===== src/rtl/irrigacao_pkg.sv =====
// Shared definitions for the irrigation system: flow-state encoding, default
// plant rates and sensor thresholds, and the level-to-sensor helper.
package irrigacao_pkg;

  // Flow state reported by the tank model on every tick
  typedef enum logic [1:0] {
    PARADO     = 2'd0,
    ENCHENDO   = 2'd1,
    ESVAZIANDO = 2'd2,
    EQUILIBRIO = 2'd3
  } estado_t;

  // Default tank geometry and sensor thresholds (units of level)
  localparam int NIVEL_MAX_PADRAO     = 100;
  localparam int NIVEL_INICIAL_PADRAO = 0;
  localparam int LIMIAR_BAIXA_PADRAO  = 10;
  localparam int LIMIAR_MEDIA_PADRAO  = 50;
  localparam int LIMIAR_ALTA_PADRAO   = 90;

  // Default flow rates (units per tick)
  localparam int TAXA_VE_PADRAO          = 5;
  localparam int TAXA_GOTEJAMENTO_PADRAO = 1;
  localparam int TAXA_ASPERSAO_PADRAO    = 3;

  // Default clock cycles per integration tick
  localparam int PRESCALER_PADRAO = 4;

  // Fixed inconsistent sensor pattern {Alta, Media, Baixa} used to provoke
  // the controller's error path
  localparam logic [2:0] SENSORES_FALHA = 3'b101;

  // Thermometer code {Alta, Media, Baixa} for a given level
  function automatic logic [2:0] termometro(input int nivel,
                                            input int lim_baixa,
                                            input int lim_media,
                                            input int lim_alta);
    logic [2:0] s;
    s[2] = (nivel >= lim_alta);
    s[1] = (nivel >= lim_media);
    s[0] = (nivel >= lim_baixa);
    return s;
  endfunction

endpackage


===== src/rtl/modelo_caixa_if.sv =====
// Sensor/actuator bus between the irrigation controller and the tank model.
// The controller (master) drives the actuator commands and reads the level
// sensors; the plant (slave) does the opposite.
interface modelo_caixa_if;

  logic Ve;
  logic Gotejamento;
  logic Aspersao;
  logic Alta;
  logic Media;
  logic Baixa;

  modport master (
    output Ve,
    output Gotejamento,
    output Aspersao,
    input  Alta,
    input  Media,
    input  Baixa
  );

  modport slave (
    input  Ve,
    input  Gotejamento,
    input  Aspersao,
    output Alta,
    output Media,
    output Baixa
  );

endinterface


===== src/rtl/divisor_tick.sv =====
// Prescaler for the tank model: counts 0..PRESCALER-1 and flags the last
// count as the integration tick. With PRESCALER=1 every cycle is a tick.
module divisor_tick #(
  parameter int PRESCALER = 4
) (
  input  logic clk,
  input  logic reset,
  output logic tick_o
);

  localparam int CNT_W = (PRESCALER > 1) ? $clog2(PRESCALER) : 1;
  localparam logic [CNT_W-1:0] ULTIMO = CNT_W'(PRESCALER - 1);
  localparam logic [CNT_W-1:0] UM     = CNT_W'(1);

  logic [CNT_W-1:0] cnt_q;
  logic [CNT_W-1:0] cnt_d;

  // Tick is decoded from the current count so it lines up with the wrap
  always_comb begin
    tick_o = (cnt_q == ULTIMO);
  end

  // Next count: wrap on the tick, otherwise advance
  always_comb begin
    cnt_d = cnt_q;
    if (tick_o) begin
      cnt_d = '0;
    end else begin
      cnt_d = cnt_q + UM;
    end
  end

  // Counter register; reset restarts the prescaler phase
  always_ff @(posedge clk) begin
    if (reset) begin
      cnt_q <= '0;
    end else begin
      cnt_q <= cnt_d;
    end
  end

endmodule


===== src/rtl/modelo_caixa.sv =====
// Behavioural water-tank plant: integrates the valve/drip/sprinkler commands
// into a clamped level once per prescaled tick and reports registered level
// sensors, flow state and overflow/underflow events.
// Optional feature: define MODELO_CAIXA_FALHA_EN to add the Forca_falha input
// that forces an inconsistent sensor pattern while level integration goes on.
module modelo_caixa
  import irrigacao_pkg::*;
#(
  parameter int NIVEL_MAX        = NIVEL_MAX_PADRAO,
  parameter int NIVEL_INICIAL    = NIVEL_INICIAL_PADRAO,
  parameter int LIMIAR_BAIXA     = LIMIAR_BAIXA_PADRAO,
  parameter int LIMIAR_MEDIA     = LIMIAR_MEDIA_PADRAO,
  parameter int LIMIAR_ALTA      = LIMIAR_ALTA_PADRAO,
  parameter int TAXA_VE          = TAXA_VE_PADRAO,
  parameter int TAXA_GOTEJAMENTO = TAXA_GOTEJAMENTO_PADRAO,
  parameter int TAXA_ASPERSAO    = TAXA_ASPERSAO_PADRAO,
  parameter int PRESCALER        = PRESCALER_PADRAO
) (
  input  logic                               clk,
  input  logic                               reset,
  modelo_caixa_if.slave                      bus,
`ifdef MODELO_CAIXA_FALHA_EN
  input  logic                               Forca_falha,
`endif
  output logic [$clog2(NIVEL_MAX+1)-1:0]     Nivel,
  output logic [1:0]                         Estado,
  output logic                               Transbordo,
  output logic                               Falta,
  output logic                               Transbordou
);

  // Level width and the signed working width that holds any candidate level
  localparam int W  = $clog2(NIVEL_MAX + 1);
  localparam int CW = W + 2;

  localparam logic signed [CW-1:0] TAXA_VE_S   = CW'(TAXA_VE);
  localparam logic signed [CW-1:0] TAXA_GOT_S  = CW'(TAXA_GOTEJAMENTO);
  localparam logic signed [CW-1:0] TAXA_ASP_S  = CW'(TAXA_ASPERSAO);
  localparam logic signed [CW-1:0] NIVEL_MAX_S = CW'(NIVEL_MAX);
  localparam logic [W-1:0]         NIVEL_MAX_W = W'(NIVEL_MAX);
  localparam logic [W-1:0]         NIVEL_INI_W = W'(NIVEL_INICIAL);

  logic                 tick_s;
  logic                 algum_cmd_s;
  logic signed [CW-1:0] delta_s;
  logic signed [CW-1:0] cand_s;

  logic [W-1:0] nivel_q;
  logic [W-1:0] nivel_d;
  logic         transbordo_q;
  logic         transbordo_d;
  logic         falta_q;
  logic         falta_d;
  logic         transbordou_q;
  logic         transbordou_d;
  estado_t      estado_q;
  estado_t      estado_d;
  logic [2:0]   sensores_q;
  logic [2:0]   sensores_d;

  divisor_tick #(
    .PRESCALER (PRESCALER)
  ) u_divisor_tick (
    .clk    (clk),
    .reset  (reset),
    .tick_o (tick_s)
  );

  // Net flow for this cycle's commands and the resulting unclamped level
  always_comb begin
    delta_s     = '0;
    algum_cmd_s = bus.Ve | bus.Gotejamento | bus.Aspersao;
    if (bus.Ve) begin
      delta_s = delta_s + TAXA_VE_S;
    end else begin
      delta_s = delta_s;
    end
    if (bus.Gotejamento) begin
      delta_s = delta_s - TAXA_GOT_S;
    end else begin
      delta_s = delta_s;
    end
    if (bus.Aspersao) begin
      delta_s = delta_s - TAXA_ASP_S;
    end else begin
      delta_s = delta_s;
    end
    cand_s = $signed({2'b00, nivel_q}) + delta_s;
  end

  // Level update with clamping; a candidate exactly on a bound is not a clamp
  always_comb begin
    nivel_d       = nivel_q;
    transbordo_d  = 1'b0;
    falta_d       = 1'b0;
    transbordou_d = transbordou_q;
    if (tick_s) begin
      if (cand_s > NIVEL_MAX_S) begin
        nivel_d       = NIVEL_MAX_W;
        transbordo_d  = 1'b1;
        transbordou_d = 1'b1;
      end else if (cand_s[CW-1]) begin
        nivel_d = '0;
        falta_d = 1'b1;
      end else begin
        nivel_d = cand_s[W-1:0];
      end
    end else begin
      nivel_d = nivel_q;
    end
  end

  // Flow-state next state: decided from the sign of delta on each tick,
  // independent of whether the level ended up clamped
  always_comb begin
    estado_d = estado_q;
    if (tick_s) begin
      if (!algum_cmd_s) begin
        estado_d = PARADO;
      end else if (delta_s[CW-1]) begin
        estado_d = ESVAZIANDO;
      end else if (delta_s == '0) begin
        estado_d = EQUILIBRIO;
      end else begin
        estado_d = ENCHENDO;
      end
    end else begin
      estado_d = estado_q;
    end
  end

  // Sensor next value: thermometer of the registered level, or the forced
  // inconsistent pattern when fault injection is built in and requested
  always_comb begin
    sensores_d = termometro(32'(nivel_q), LIMIAR_BAIXA, LIMIAR_MEDIA, LIMIAR_ALTA);
`ifdef MODELO_CAIXA_FALHA_EN
    if (Forca_falha) begin
      sensores_d = SENSORES_FALHA;
    end else begin
      sensores_d = termometro(32'(nivel_q), LIMIAR_BAIXA, LIMIAR_MEDIA, LIMIAR_ALTA);
    end
`endif
  end

  // Flow-state register
  always_ff @(posedge clk) begin
    if (reset) begin
      estado_q <= PARADO;
    end else begin
      estado_q <= estado_d;
    end
  end

  // Level and event registers; reset wins over a coincident tick
  always_ff @(posedge clk) begin
    if (reset) begin
      nivel_q       <= NIVEL_INI_W;
      transbordo_q  <= 1'b0;
      falta_q       <= 1'b0;
      transbordou_q <= 1'b0;
    end else begin
      nivel_q       <= nivel_d;
      transbordo_q  <= transbordo_d;
      falta_q       <= falta_d;
      transbordou_q <= transbordou_d;
    end
  end

  // Sensor register; lags the level register by one cycle
  always_ff @(posedge clk) begin
    if (reset) begin
      sensores_q <= 3'b000;
    end else begin
      sensores_q <= sensores_d;
    end
  end

  // Drive outputs straight from registers
  always_comb begin
    Nivel       = nivel_q;
    Estado      = estado_q;
    Transbordo  = transbordo_q;
    Falta       = falta_q;
    Transbordou = transbordou_q;
    bus.Alta    = sensores_q[2];
    bus.Media   = sensores_q[1];
    bus.Baixa   = sensores_q[0];
  end

endmodule


===== src/flat_wrapper.sv =====
// flat-port wrapper written by rule: the top's interface ports become plain ports
module modelo_caixa_flat import irrigacao_pkg::*;
#(
  parameter int NIVEL_MAX        = NIVEL_MAX_PADRAO,
  parameter int NIVEL_INICIAL    = NIVEL_INICIAL_PADRAO,
  parameter int LIMIAR_BAIXA     = LIMIAR_BAIXA_PADRAO,
  parameter int LIMIAR_MEDIA     = LIMIAR_MEDIA_PADRAO,
  parameter int LIMIAR_ALTA      = LIMIAR_ALTA_PADRAO,
  parameter int TAXA_VE          = TAXA_VE_PADRAO,
  parameter int TAXA_GOTEJAMENTO = TAXA_GOTEJAMENTO_PADRAO,
  parameter int TAXA_ASPERSAO    = TAXA_ASPERSAO_PADRAO,
  parameter int PRESCALER        = PRESCALER_PADRAO
)
  (clk, reset, Nivel, Estado, Transbordo, Falta, Transbordou, bus_Ve, bus_Gotejamento, bus_Aspersao, bus_Alta, bus_Media, bus_Baixa);
  modelo_caixa_if bus_i ();
  input  logic clk;
  input  logic reset;
  output logic [$clog2(NIVEL_MAX+1)-1:0] Nivel;
  output logic [1:0] Estado;
  output logic Transbordo;
  output logic Falta;
  output logic Transbordou;
  input wire logic [$bits(bus_i.Ve)-1:0] bus_Ve;
  input wire logic [$bits(bus_i.Gotejamento)-1:0] bus_Gotejamento;
  input wire logic [$bits(bus_i.Aspersao)-1:0] bus_Aspersao;
  output wire logic [$bits(bus_i.Alta)-1:0] bus_Alta;
  output wire logic [$bits(bus_i.Media)-1:0] bus_Media;
  output wire logic [$bits(bus_i.Baixa)-1:0] bus_Baixa;
  assign bus_i.Ve = bus_Ve;
  assign bus_i.Gotejamento = bus_Gotejamento;
  assign bus_i.Aspersao = bus_Aspersao;
  assign bus_Alta = bus_i.Alta;
  assign bus_Media = bus_i.Media;
  assign bus_Baixa = bus_i.Baixa;
  modelo_caixa #(.NIVEL_MAX(NIVEL_MAX), .NIVEL_INICIAL(NIVEL_INICIAL), .LIMIAR_BAIXA(LIMIAR_BAIXA), .LIMIAR_MEDIA(LIMIAR_MEDIA), .LIMIAR_ALTA(LIMIAR_ALTA), .TAXA_VE(TAXA_VE), .TAXA_GOTEJAMENTO(TAXA_GOTEJAMENTO), .TAXA_ASPERSAO(TAXA_ASPERSAO), .PRESCALER(PRESCALER)) u_core (.clk(clk), .reset(reset), .bus(bus_i), .Nivel(Nivel), .Estado(Estado), .Transbordo(Transbordo), .Falta(Falta), .Transbordou(Transbordou));
endmodule

===== config.mk =====
export PLATFORM = asap7
export DESIGN_NAME = modelo_caixa_flat
export DESIGN_NICKNAME = d
export VERILOG_FILES = /design/src/rtl/irrigacao_pkg.sv /design/src/rtl/modelo_caixa_if.sv /design/src/rtl/divisor_tick.sv /design/src/rtl/modelo_caixa.sv /design/src/flat_wrapper.sv
export SDC_FILE = /design/constraint.sdc
export NUM_CORES = 1
export LEC_CHECK = 0
export ABC_AREA = 1
export BUFFER_PORTS_ARGS = -buffer_cell BUFx2_ASAP7_75t_R
export CAP_MARGIN = 20
export CORE_UTILIZATION = 46
export CORNER = WC
export DETAILED_ROUTE_END_ITERATION = 8
export GPL_TIMING_DRIVEN = 1
export PLACE_DENSITY = 0.73
export SLEW_MARGIN = 0
export SYNTH_ARGS = -nofsm -noshare
export SYNTH_HDL_FRONTEND = slang
export SYNTH_HIERARCHICAL = 1
export SYNTH_MINIMUM_KEEP_SIZE = 0
export SYNTH_SLANG_ARGS = --single-unit

===== constraint.sdc =====
# times in ps, capacitances in fF
create_clock -name clk -period 560 [get_ports clk]
set_input_delay 28 -clock clk [delete_from_list [all_inputs] [get_ports clk]]
set_output_delay 28 -clock clk [all_outputs]
set_load 1 [all_outputs]

==> impl_metrics.json, run 1 <==
{
  "required_ps": 607,
  "cpPeakStageDelay_ps": 88,
  "start_util_pct": 47.0,
  "timing.final.crit_share_pct": 94.9,
  "finalNonFillerCells": 249,
  "path_clk_slew_ps": 45,
  "finalSetupViolCount": 0,
  "synth_most_common_cell": "INVx1",
  "drt_iter0_drc": 16,
  "syn_area_per_cell_um2": 0.115,
  "cts_sinks": 17,
  "r2r_end": "u_core/Nivel[1]",
  "nets": 208,
  "yosysTopAreaCell": "DFFHQNx1",
  "grt_max_degree": 12,
  "comb_power_share_pct": 28.9,
  "vdd.ir_drop.worst_v": 0.000862,
  "gp_congestion": 0.515,
  "hold_viol": 0,
  "ioPinCount": 20,
  "syn_area_um2": 19.9,
  "rsz0062_at_grt": "no",
  "die_h_um": 8.58,
  "final_antenna_net_count": 0,
  "antennaDiodeCount": 0,
  "hold-path-cell-count": 2,
  "grt_pass1_vias": 1235,
  "sw_frac_of_total_pct": 31.6,
  "ys_seq_elements": 17,
  "async_reset_ff_share_pct": 0,
  "fin_skew_ps": 6.96,
  "cts_setup_buffers": 0,
  "hold_end": "u_core/Estado[0]",
  "place_inst": 244,
  "yosysSeqAreaShare_pct": 24.9,
  "cts_tree": "done",
  "grt_use_total_pct": 5.62,
  "drv_cap": 0,
  "critical-path-top-delay-family": "compound AO/OA/AOI/OAI gates",
  "r2r_cells": 12,
  "clkPwrFrac_pct": 27.2,
  "layout-drive-gt1-share_pct": 28.9,
  "die-area_um2": 73.6,
  "cp_num_buf_inv": 2,
  "crit_chain": "INVx1, OAI21x1, FAx1, OAI21x1, AOI21x1, NAND2x2, OAI21x1, XOR2x1, OAI21x1, INVx4, NAND2x1, AOI21x1",
  "end_kind": "register",
  "path_class": "reg -> reg",
  "drc": 0,
  "max_slew_margin_pct": 63.1,
  "hold_buffers": 0,
  "max_freq_ghz": 1.88,
  "finalCriticalPeriod_ps": 532,
  "rows": 24,
  "final_core_util_pct": 54.3,
  "clockBufferDepth": 2,
  "slew_violations": 0,
  "arrival_ps": 579,
  "port_buffers": 19,
  "area_growth_pct": 15.5,
  "routed_wl_um": 321,
  "fin_setup_tns_ps": 0,
  "switching_power_mw": 0.0221,
  "worst_path_most_repeated_cell": "OAI21x1",
  "status": "completed",
  "synth_cells": 173,
  "vias_per_cell": 5.49,
  "htreeDepth": 1,
  "hold-worst-slack_ps": 21.8,
  "yosys-top-cells-count": "31 x INVx1, 23 x NAND2x1, 20 x AOI21x1",
  "power_frac_seq_pct": 43.9,
  "fin_total_pwr_mw": 0.0700,
  "regToRegStartpoint": "u_core/Nivel[0]",
  "yosysTopAreaCellShare_pct": 24.9,
  "fp.coreArea_um2": 42.3,
  "die_w_um": 8.58,
  "cp_max_fo": 6,
  "pre_cts_slack_ps": -9.85,
  "cts_resized": 0,
  "p_int_mw": 0.0476,
  "numCtsBuffers": 3,
  "startpoint_type": "register",
  "routedWlPerCell_um": 1.29,
  "worst_pin_slew_ps": 118,
  "synth_area_leaders": "DFFHQNx1 25%, AOI21x1 12%, NAND2x1 10%",
  "cts_root_buf": "BUFx2",
  "vias": 1367,
  "synth.distinct_cells": 30,
  "hold_path_class": "in -> reg",
  "ys.flop_type": "DFFHQNx1",
  "hpwl_um": 282,
  "syn-num-nets": 179,
  "drt_first_pass_iters": 2,
  "power_density_mw_per_mm2": 3050,
  "cp_slowest_cell": "DFFHQNx1",
  "hold_start": "bus_Ve",
  "synth_warnings": 34,
  "fin_ws_ps": 28.4,
  "grt.overflow.total": 0,
  "power.leakage_nw": 271,
  "final_cell_area_um2": 23.0,
  "reg2reg_slack_ps": 28,
  "grt_first_pass_wirelength_um": 536,
  "post_dp_cell_area_um2": 22.5,
  "clock_latency_ps": 67
}
power by group through the flow:
| stage | Clock, mW | Combinational, mW | Sequential (mW) |
|---|---|---|---|
| 2_1_floorplan | 0 | 0.0181 | 0.0319 |
| 3_3_place_gp | 0 | 0.0201 | 0.0319 |
| 3_5_place_dp | 0 | 0.0202 | 0.0319 |
| 4_1_cts | 0.0191 | 0.0203 | 0.0307 |
| 5_1_grt | 0.0199 | 0.0213 | 0.0308 |
| 6_report | 0.0190 | 0.0202 | 0.0307 |
metal layers:
metal  up-vias  GRT usage (%)  routed length [µm]
M7           -              0                   0
M6           0              0                   0
M5           0          0.862                   5
M4          12           2.25                  24
M3          53           12.3                 166
M2         708           11.5                 125
M1         594              -                   -
cell type report:
| class | instances | area, µm² |
|---|---|---|
| sequential | 17 | 4.96 |
| multi-input combinational | 112 | 12.1 |
| fill | 240 | 19.4 |
| inverter | 35 | 1.71 |
| tap | 48 | 1.40 |
| clock buffer | 4 | 0.423 |
| timing repair buffer | 33 | 2.41 |
how the worst max path moves through the flow:
stage / end / from / slack, ps / cells after the start
finish: u_core/Nivel[1] / u_core/Nivel[0] / 28 / 12
global route: u_core/Nivel[1] / u_core/Nivel[0] / 3 / 12
detailed placement: u_core/Nivel[1] / bus_Gotejamento / -10 / 14
global placement: u_core/Nivel[1] / bus_Gotejamento / -5 / 14
CTS: u_core/Nivel[1] / u_core/Nivel[0] / 28 / 12
floorplan: u_core/Nivel[0] / bus_Gotejamento / 27 / 15
logic make-up (layout without fill, tap and decap cells):
| family | count (synthesis) | count (layout) | share of synthesized area [%] |
|---|---|---|---|
| simple gates | 58 | 58 | 27.9 |
| compound gates | 48 | 48 | 27.7 |
| buf+inv | 44 | 72 | 14.4 |
| flops | 17 | 17 | 24.9 |
| xor+xnor | 5 | 5 | 4.10 |
| fa+ha+maj | 1 | 1 | 1.03 |
registers in the layout (all words and copies together), names as in the netlist:
name	cells
u_core/Falta	1
u_core/Nivel	7
u_core/Transbordou	1
u_core/u_divisor_tick/cnt_q	2
u_core/Transbordo	1
u_core/Estado	2
u_core/sensores_q	3
worst reg2reg max path, stage delays in order, from the launching register on:
cell      delay [ps]
DFFHQNx1          88
INVx1             36
OAI21x1           32
FAx1              67
OAI21x1           44
AOI21x1           43
NAND2x2           27
OAI21x1           27
XOR2x1            44
OAI21x1           36
INVx4             30
NAND2x1           21
AOI21x1           19
placed cells by master (no fill, tap or decap), types with 3 or more instances in the layout:
master,netlist,layout
AND2x2,5,5
AND3x1,5,5
AO21x1,4,4
AOI21x1,20,20
BUFx2,5,36
DFFHQNx1,17,17
INVx1,31,31
NAND2x1,23,23
NAND3x1,3,3
NOR2x1,13,13
OA21x2,4,4
OAI21x1,16,16
OR3x1,4,4
XOR2x2,4,4
(Power assumes the default switching activity.)
==> run 2, diff against run 1 <==
--- a/config.mk
+++ b/config.mk
@@ -8,8 +8,10 @@
 export ABC_AREA = 1
 export BUFFER_PORTS_ARGS = -buffer_cell BUFx2_ASAP7_75t_R
 export CAP_MARGIN = 20
+export CORE_ASPECT_RATIO = 1.25
 export CORE_UTILIZATION = 46
 export CORNER = WC
+export CTS_BUF_LIST = BUFx4_ASAP7_75t_R
 export DETAILED_ROUTE_END_ITERATION = 8
 export GPL_TIMING_DRIVEN = 1
 export PLACE_DENSITY = 0.73
==> run 2 against run 1 <==
Wire length is 0.31% lower. Flip-flop and latch count stayed put. Combinational power hardly changed. Highest routed layer unchanged. Final cell count is 0.40% higher. Via count is 2.5% lower.
==> impl_metrics.json, run 2 (synthesis results as in run 1) <==
{
  "status": "completed",
  "grt_first_pass_wirelength_um": 569,
  "required_ps": 611,
  "r2r_cells": 12,
  "largest_register_ff_count": 7,
  "drt_iter0_drc": 9,
  "htreeDepth": 1,
  "routedWlPerCell_um": 1.28,
  "cts_root_buf": "BUFx4",
  "cts_setup_buffers": 0,
  "fp.coreArea_um2": 40.9,
  "vias_per_cell": 5.33,
  "area_growth_pct": 14.9,
  "power_density_mw_per_mm2": 3040,
  "path_clk_slew_ps": 30,
  "gp_congestion": 0.492,
  "grt.overflow.total": 0,
  "reg2reg_slack_ps": 50,
  "nFillCells": 233,
  "cts_resized": 0,
  "grt_pass1_vias": 1360,
  "grt_use_total_pct": 6.04,
  "antennaDiodeCount": 0,
  "path_class": "reg -> reg",
  "rsz0062_at_grt": "no",
  "die_w_um": 7.88,
  "arrival_ps": 560,
  "regToRegStartpoint": "u_core/Nivel[0]",
  "vias": 1333,
  "max_slew_margin_pct": 59.4,
  "clock_latency_ps": 72,
  "final_core_util_pct": 55.8,
  "worst_pin_slew_ps": 130,
  "startpoint_type": "register",
  "fin_total_pwr_mw": 0.0694,
  "cp_max_fo": 6,
  "cts_tree": "done",
  "place_inst": 245,
  "routed_wl_um": 320,
  "end_kind": "register",
  "hold_viol": 0,
  "start_util_pct": 48.6,
  "timing.final.crit_share_pct": 91.0,
  "clockBufferDepth": 2,
  "nets": 205,
  "hold_path_class": "in -> reg",
  "rows": 26,
  "die_h_um": 9.35,
  "cts_sinks": 17,
  "most-common-layout-cells": "31 x INVx1, 30 x BUFx2, 23 x NAND2x1",
  "final_antenna_net_count": 0,
  "fin_skew_ps": 3.04,
  "hpwl_um": 287,
  "hold-worst-slack_ps": 18.1,
  "ioPinCount": 20,
  "power.leakage_nw": 267,
  "layout-drive-gt1-share_pct": 27.8,
  "drv_cap": 0,
  "r2r_end": "u_core/Nivel[4]",
  "crit_path_start": "u_core/Nivel[0]",
  "fin_setup_tns_ps": 0,
  "finalSetupViolCount": 0,
  "mostFrequentLayoutCell": "INVx1",
  "finalCriticalPeriod_ps": 510,
  "vdd.ir_drop.worst_v": 0.00272,
  "max_freq_ghz": 1.96,
  "numCtsBuffers": 3,
  "slew_violations": 0,
  "grt_max_degree": 12,
  "finalNonFillerCells": 250,
  "port_buffers": 19,
  "drc": 0,
  "die-area_um2": 73.7,
  "drt_first_pass_iters": 3,
  "worstSetupEndpoint": "u_core/Nivel[4]"
}
## run 2: cell count changes in the layout (fill, tap and decap cells not counted)
cell	delta
BUFx10	-1
BUFx2	-6
BUFx4	+4
## run 2: metrics by stage
stage	setup slack, ps	instance area, µm²
4_1_cts	46.2	22.9
3_3_place_gp	1.36	22.4
5_1_grt	18.6	22.9
2_1_floorplan	27.4	19.9
6_report	50.3	22.9
3_5_place_dp	-3.22	22.4
## run 2: worst min-delay path by stage
stage                             from                        endpoint  slack [ps]  cells after the start
global placement    u_core/Transbordou              u_core/Transbordou          80                      1
CTS                             bus_Ve                u_core/Estado[0]          18                      2
global route                    bus_Ve                u_core/Estado[0]          19                      2
finish                          bus_Ve                u_core/Estado[0]          18                      2
floorplan                        reset  u_core/u_divisor_tick/cnt_q[0]          42                      3
detailed placement               reset                 u_core/Nivel[0]          80                      2
## run 2: layout make-up
type                            count  area, µm²  share of cell area, %
Sequential cell                    17       4.96                   21.7
Timing Repair Buffer               30       2.19                   9.57
Multi-Input combinational cell    112       12.1                   52.9
Tap cell                           52       1.52                   6.63
Inverter                           35       1.71                   7.46
Clock buffer                        4      0.408                   1.79
## run 2: timing repair
item,CTS,global route
endpoints found under the hold margin,5,0
endpoints found under the setup margin,0,0
hold buffers,1,0
## run 2: power breakdown
part | total, mW | internal (mW) | leakage, nW | switching [mW]
sequential | 0.0308 | 0.0299 | 43.9 | 0.000874
combinational | 0.0199 | 0.00748 | 217 | 0.0122
clock | 0.0187 | 0.0100 | 6.60 | 0.00864
total | 0.0694 | 0.0474 | 267 | 0.0217
## run 2: critical path, cell delays in order (launching register included)
cell      delay, ps
DFFHQNx1         83
INVx1            28
OAI21x1          27
FAx1             64
OAI21x1          43
AOI21x1          44
NAND2x2          27
OAI21x1          26
XOR2x1           42
OAI21x1          35
INVx4            29
NAND2x1          19
AOI21x1          18
## run 2: metal layers
layer	up-vias	wire, µm	global-route usage [%]	share of wire (%)
M5	0	12	1.90	3.8
M7	-	0	0	0
M6	0	0	0	0
M3	45	177	13.4	55
M2	687	109	11.3	34
M1	587	-	-	-
M4	14	21	2.46	6.6
==> run 3, diff against run 2 <==
--- a/config.mk
+++ b/config.mk
@@ -13,7 +13,7 @@
 export CORNER = WC
 export CTS_BUF_LIST = BUFx4_ASAP7_75t_R
 export DETAILED_ROUTE_END_ITERATION = 8
-export GPL_TIMING_DRIVEN = 1
+export GPL_TIMING_DRIVEN = 0
 export PLACE_DENSITY = 0.73
 export SLEW_MARGIN = 0
 export SYNTH_ARGS = -nofsm -noshare
==> constraint.sdc (replaced) <==
# times in ps, capacitances in fF
create_clock -name clk -period 660 [get_ports clk]
set_input_delay 33 -clock clk [delete_from_list [all_inputs] [get_ports clk]]
set_output_delay 33 -clock clk [all_outputs]
set_load 1 [all_outputs]
==> run 3 against run 2 <==
Wire length is 1.9% lower. Worst hold slack better by 0.89 ps. Sequential power is 15% lower. Combinational power is 12% lower. Via count is 2.3% higher. Clock power is 24% lower. Power is 16% lower. Critical path depth stayed put. Clock skew is 1.6 ps higher.
==> impl_metrics.json, run 3 (synthesis results as in run 1) <==
{
  "hpwl_um": 277,
  "port_buffers": 16,
  "worst_path_most_repeated_cell": "OAI21x1",
  "die_h_um": 9.35,
  "cts_sinks": 17,
  "grt_pass1_vias": 1399,
  "fin_setup_tns_ps": 0,
  "cp_max_fo": 6,
  "final_core_util_pct": 56.4,
  "hold_viol": 0,
  "most-common-layout-cells": "31 x INVx1, 23 x BUFx2, 23 x NAND2x1",
  "finalSetupViolCount": 0,
  "drt_first_pass_iters": 2,
  "path_clk_slew_ps": 29,
  "grt_max_degree": 11,
  "startpoint_type": "register",
  "cpPeakStageDelay_ps": 100,
  "slew_violations": 0,
  "hold-worst-slack_ps": 19.0,
  "cp_num_buf_inv": 2,
  "final_antenna_net_count": 0,
  "cts_tree": "done",
  "layout-drive-gt1-share_pct": 26.7,
  "nFillCells": 242,
  "arrival_ps": 624,
  "max_freq_ghz": 1.75,
  "fin_ws_ps": 87.1,
  "fin_total_pwr_mw": 0.0580,
  "clock_latency_ps": 73,
  "nets": 202,
  "die_w_um": 7.88,
  "seqCellArea_um2": 4.96,
  "grt_first_pass_wirelength_um": 576,
  "multi_input_area_um2": 12.1,
  "pre_cts_slack_ps": 79.4,
  "mostFrequentLayoutCell": "INVx1",
  "grt.overflow.total": 0,
  "crit_chain": "INVx1, OAI21x1, FAx1, OAI21x1, AOI21x1, NAND2x2, OAI21x1, XOR2x1, OAI21x1, INVx4, NAND2x1, AOI21x1",
  "path_class": "reg -> reg",
  "power_density_mw_per_mm2": 2510,
  "hold_buffers": 2,
  "clockBufferDepth": 2,
  "grt_use_total_pct": 6.05,
  "largest_register_ff_count": 7,
  "finalCriticalPeriod_ps": 573,
  "finalNonFillerCells": 247,
  "cts_setup_buffers": 0,
  "drv_cap": 0,
  "status": "completed",
  "gp_congestion": 0.504,
  "cts_root_buf": "BUFx4",
  "timing.final.crit_share_pct": 86.8,
  "routed_wl_um": 314,
  "antennaDiodeCount": 0,
  "max_slew_margin_pct": 56.8,
  "fin_skew_ps": 4.64,
  "start_util_pct": 48.6,
  "vias_per_cell": 5.52,
  "cts_resized": 0,
  "drt_iter0_drc": 25,
  "fp.coreArea_um2": 40.9,
  "place_inst": 241,
  "critical-path-top-delay-family": "compound AO/OA/AOI/OAI gates",
  "area_growth_pct": 16.0,
  "drc": 0,
  "cp_slowest_cell": "DFFHQNx1",
  "die-area_um2": 73.7,
  "required_ps": 711,
  "rows": 26,
  "vdd.ir_drop.worst_v": 0.00190,
  "hold_path_class": "in -> reg",
  "numCtsBuffers": 3,
  "htreeDepth": 1,
  "end_kind": "register",
  "post_dp_cell_area_um2": 22.6,
  "power.leakage_nw": 275,
  "worst_pin_slew_ps": 138,
  "final_cell_area_um2": 23.1,
  "routedWlPerCell_um": 1.27,
  "rsz0062_at_grt": "no",
  "vias": 1364,
  "ioPinCount": 20
}
-- run 3: worst register-to-register path: stages (launching register included) --
cell and delay [ps]:
DFFHQNx1 100, INVx1 43, OAI21x1 44, FAx1 75, OAI21x1 45, AOI21x1 46
NAND2x2 28, OAI21x1 27, XOR2x1 42, OAI21x1 35, INVx4 30, NAND2x1 20
AOI21x1 18
-- run 3: metal layers --
metal,wire length (µm),GRT usage [%],vias to the layer above,share of wire [%]
M2,104,11.8,726,33
M4,22,2.46,15,7.0
M3,176,13.3,41,56
M1,-,-,582,-
M7,0,0,-,0
M6,0,0,0,0
M5,10,1.56,0,3.2
-- run 3: power by group --
| part | switching [mW] | internal [mW] |
|---|---|---|
| Combinational | 0.0103 | 0.00700 |
| Clock | 0.00747 | 0.00672 |
| Sequential | 0.000825 | 0.0254 |
| Total | 0.0186 | 0.0391 |
-- run 3: path summary, 6_finish.rpt --
check | from | endpoint | slack (ps) | cells after the start
setup reg to reg | u_core/Nivel[0] | u_core/Nivel[4] | 87 | 12
hold / removal | reset | u_core/u_divisor_tick/cnt_q[0] | 19 | 5
setup / recovery | u_core/Nivel[0] | u_core/Nivel[4] | 87 | 12
hold reg to reg | u_core/Transbordou | u_core/Transbordou | 79 | 1
-- run 3: final cells by class --
type,instances,area share [%]
Tap cell,52,6.57
Clock buffer,3,1.33
Clock inverter,1,0.253
Inverter,35,7.39
Sequential cell,17,21.5
Buffer,9,4.99
Multi-Input combinational cell,112,52.3
Timing Repair Buffer,18,5.68
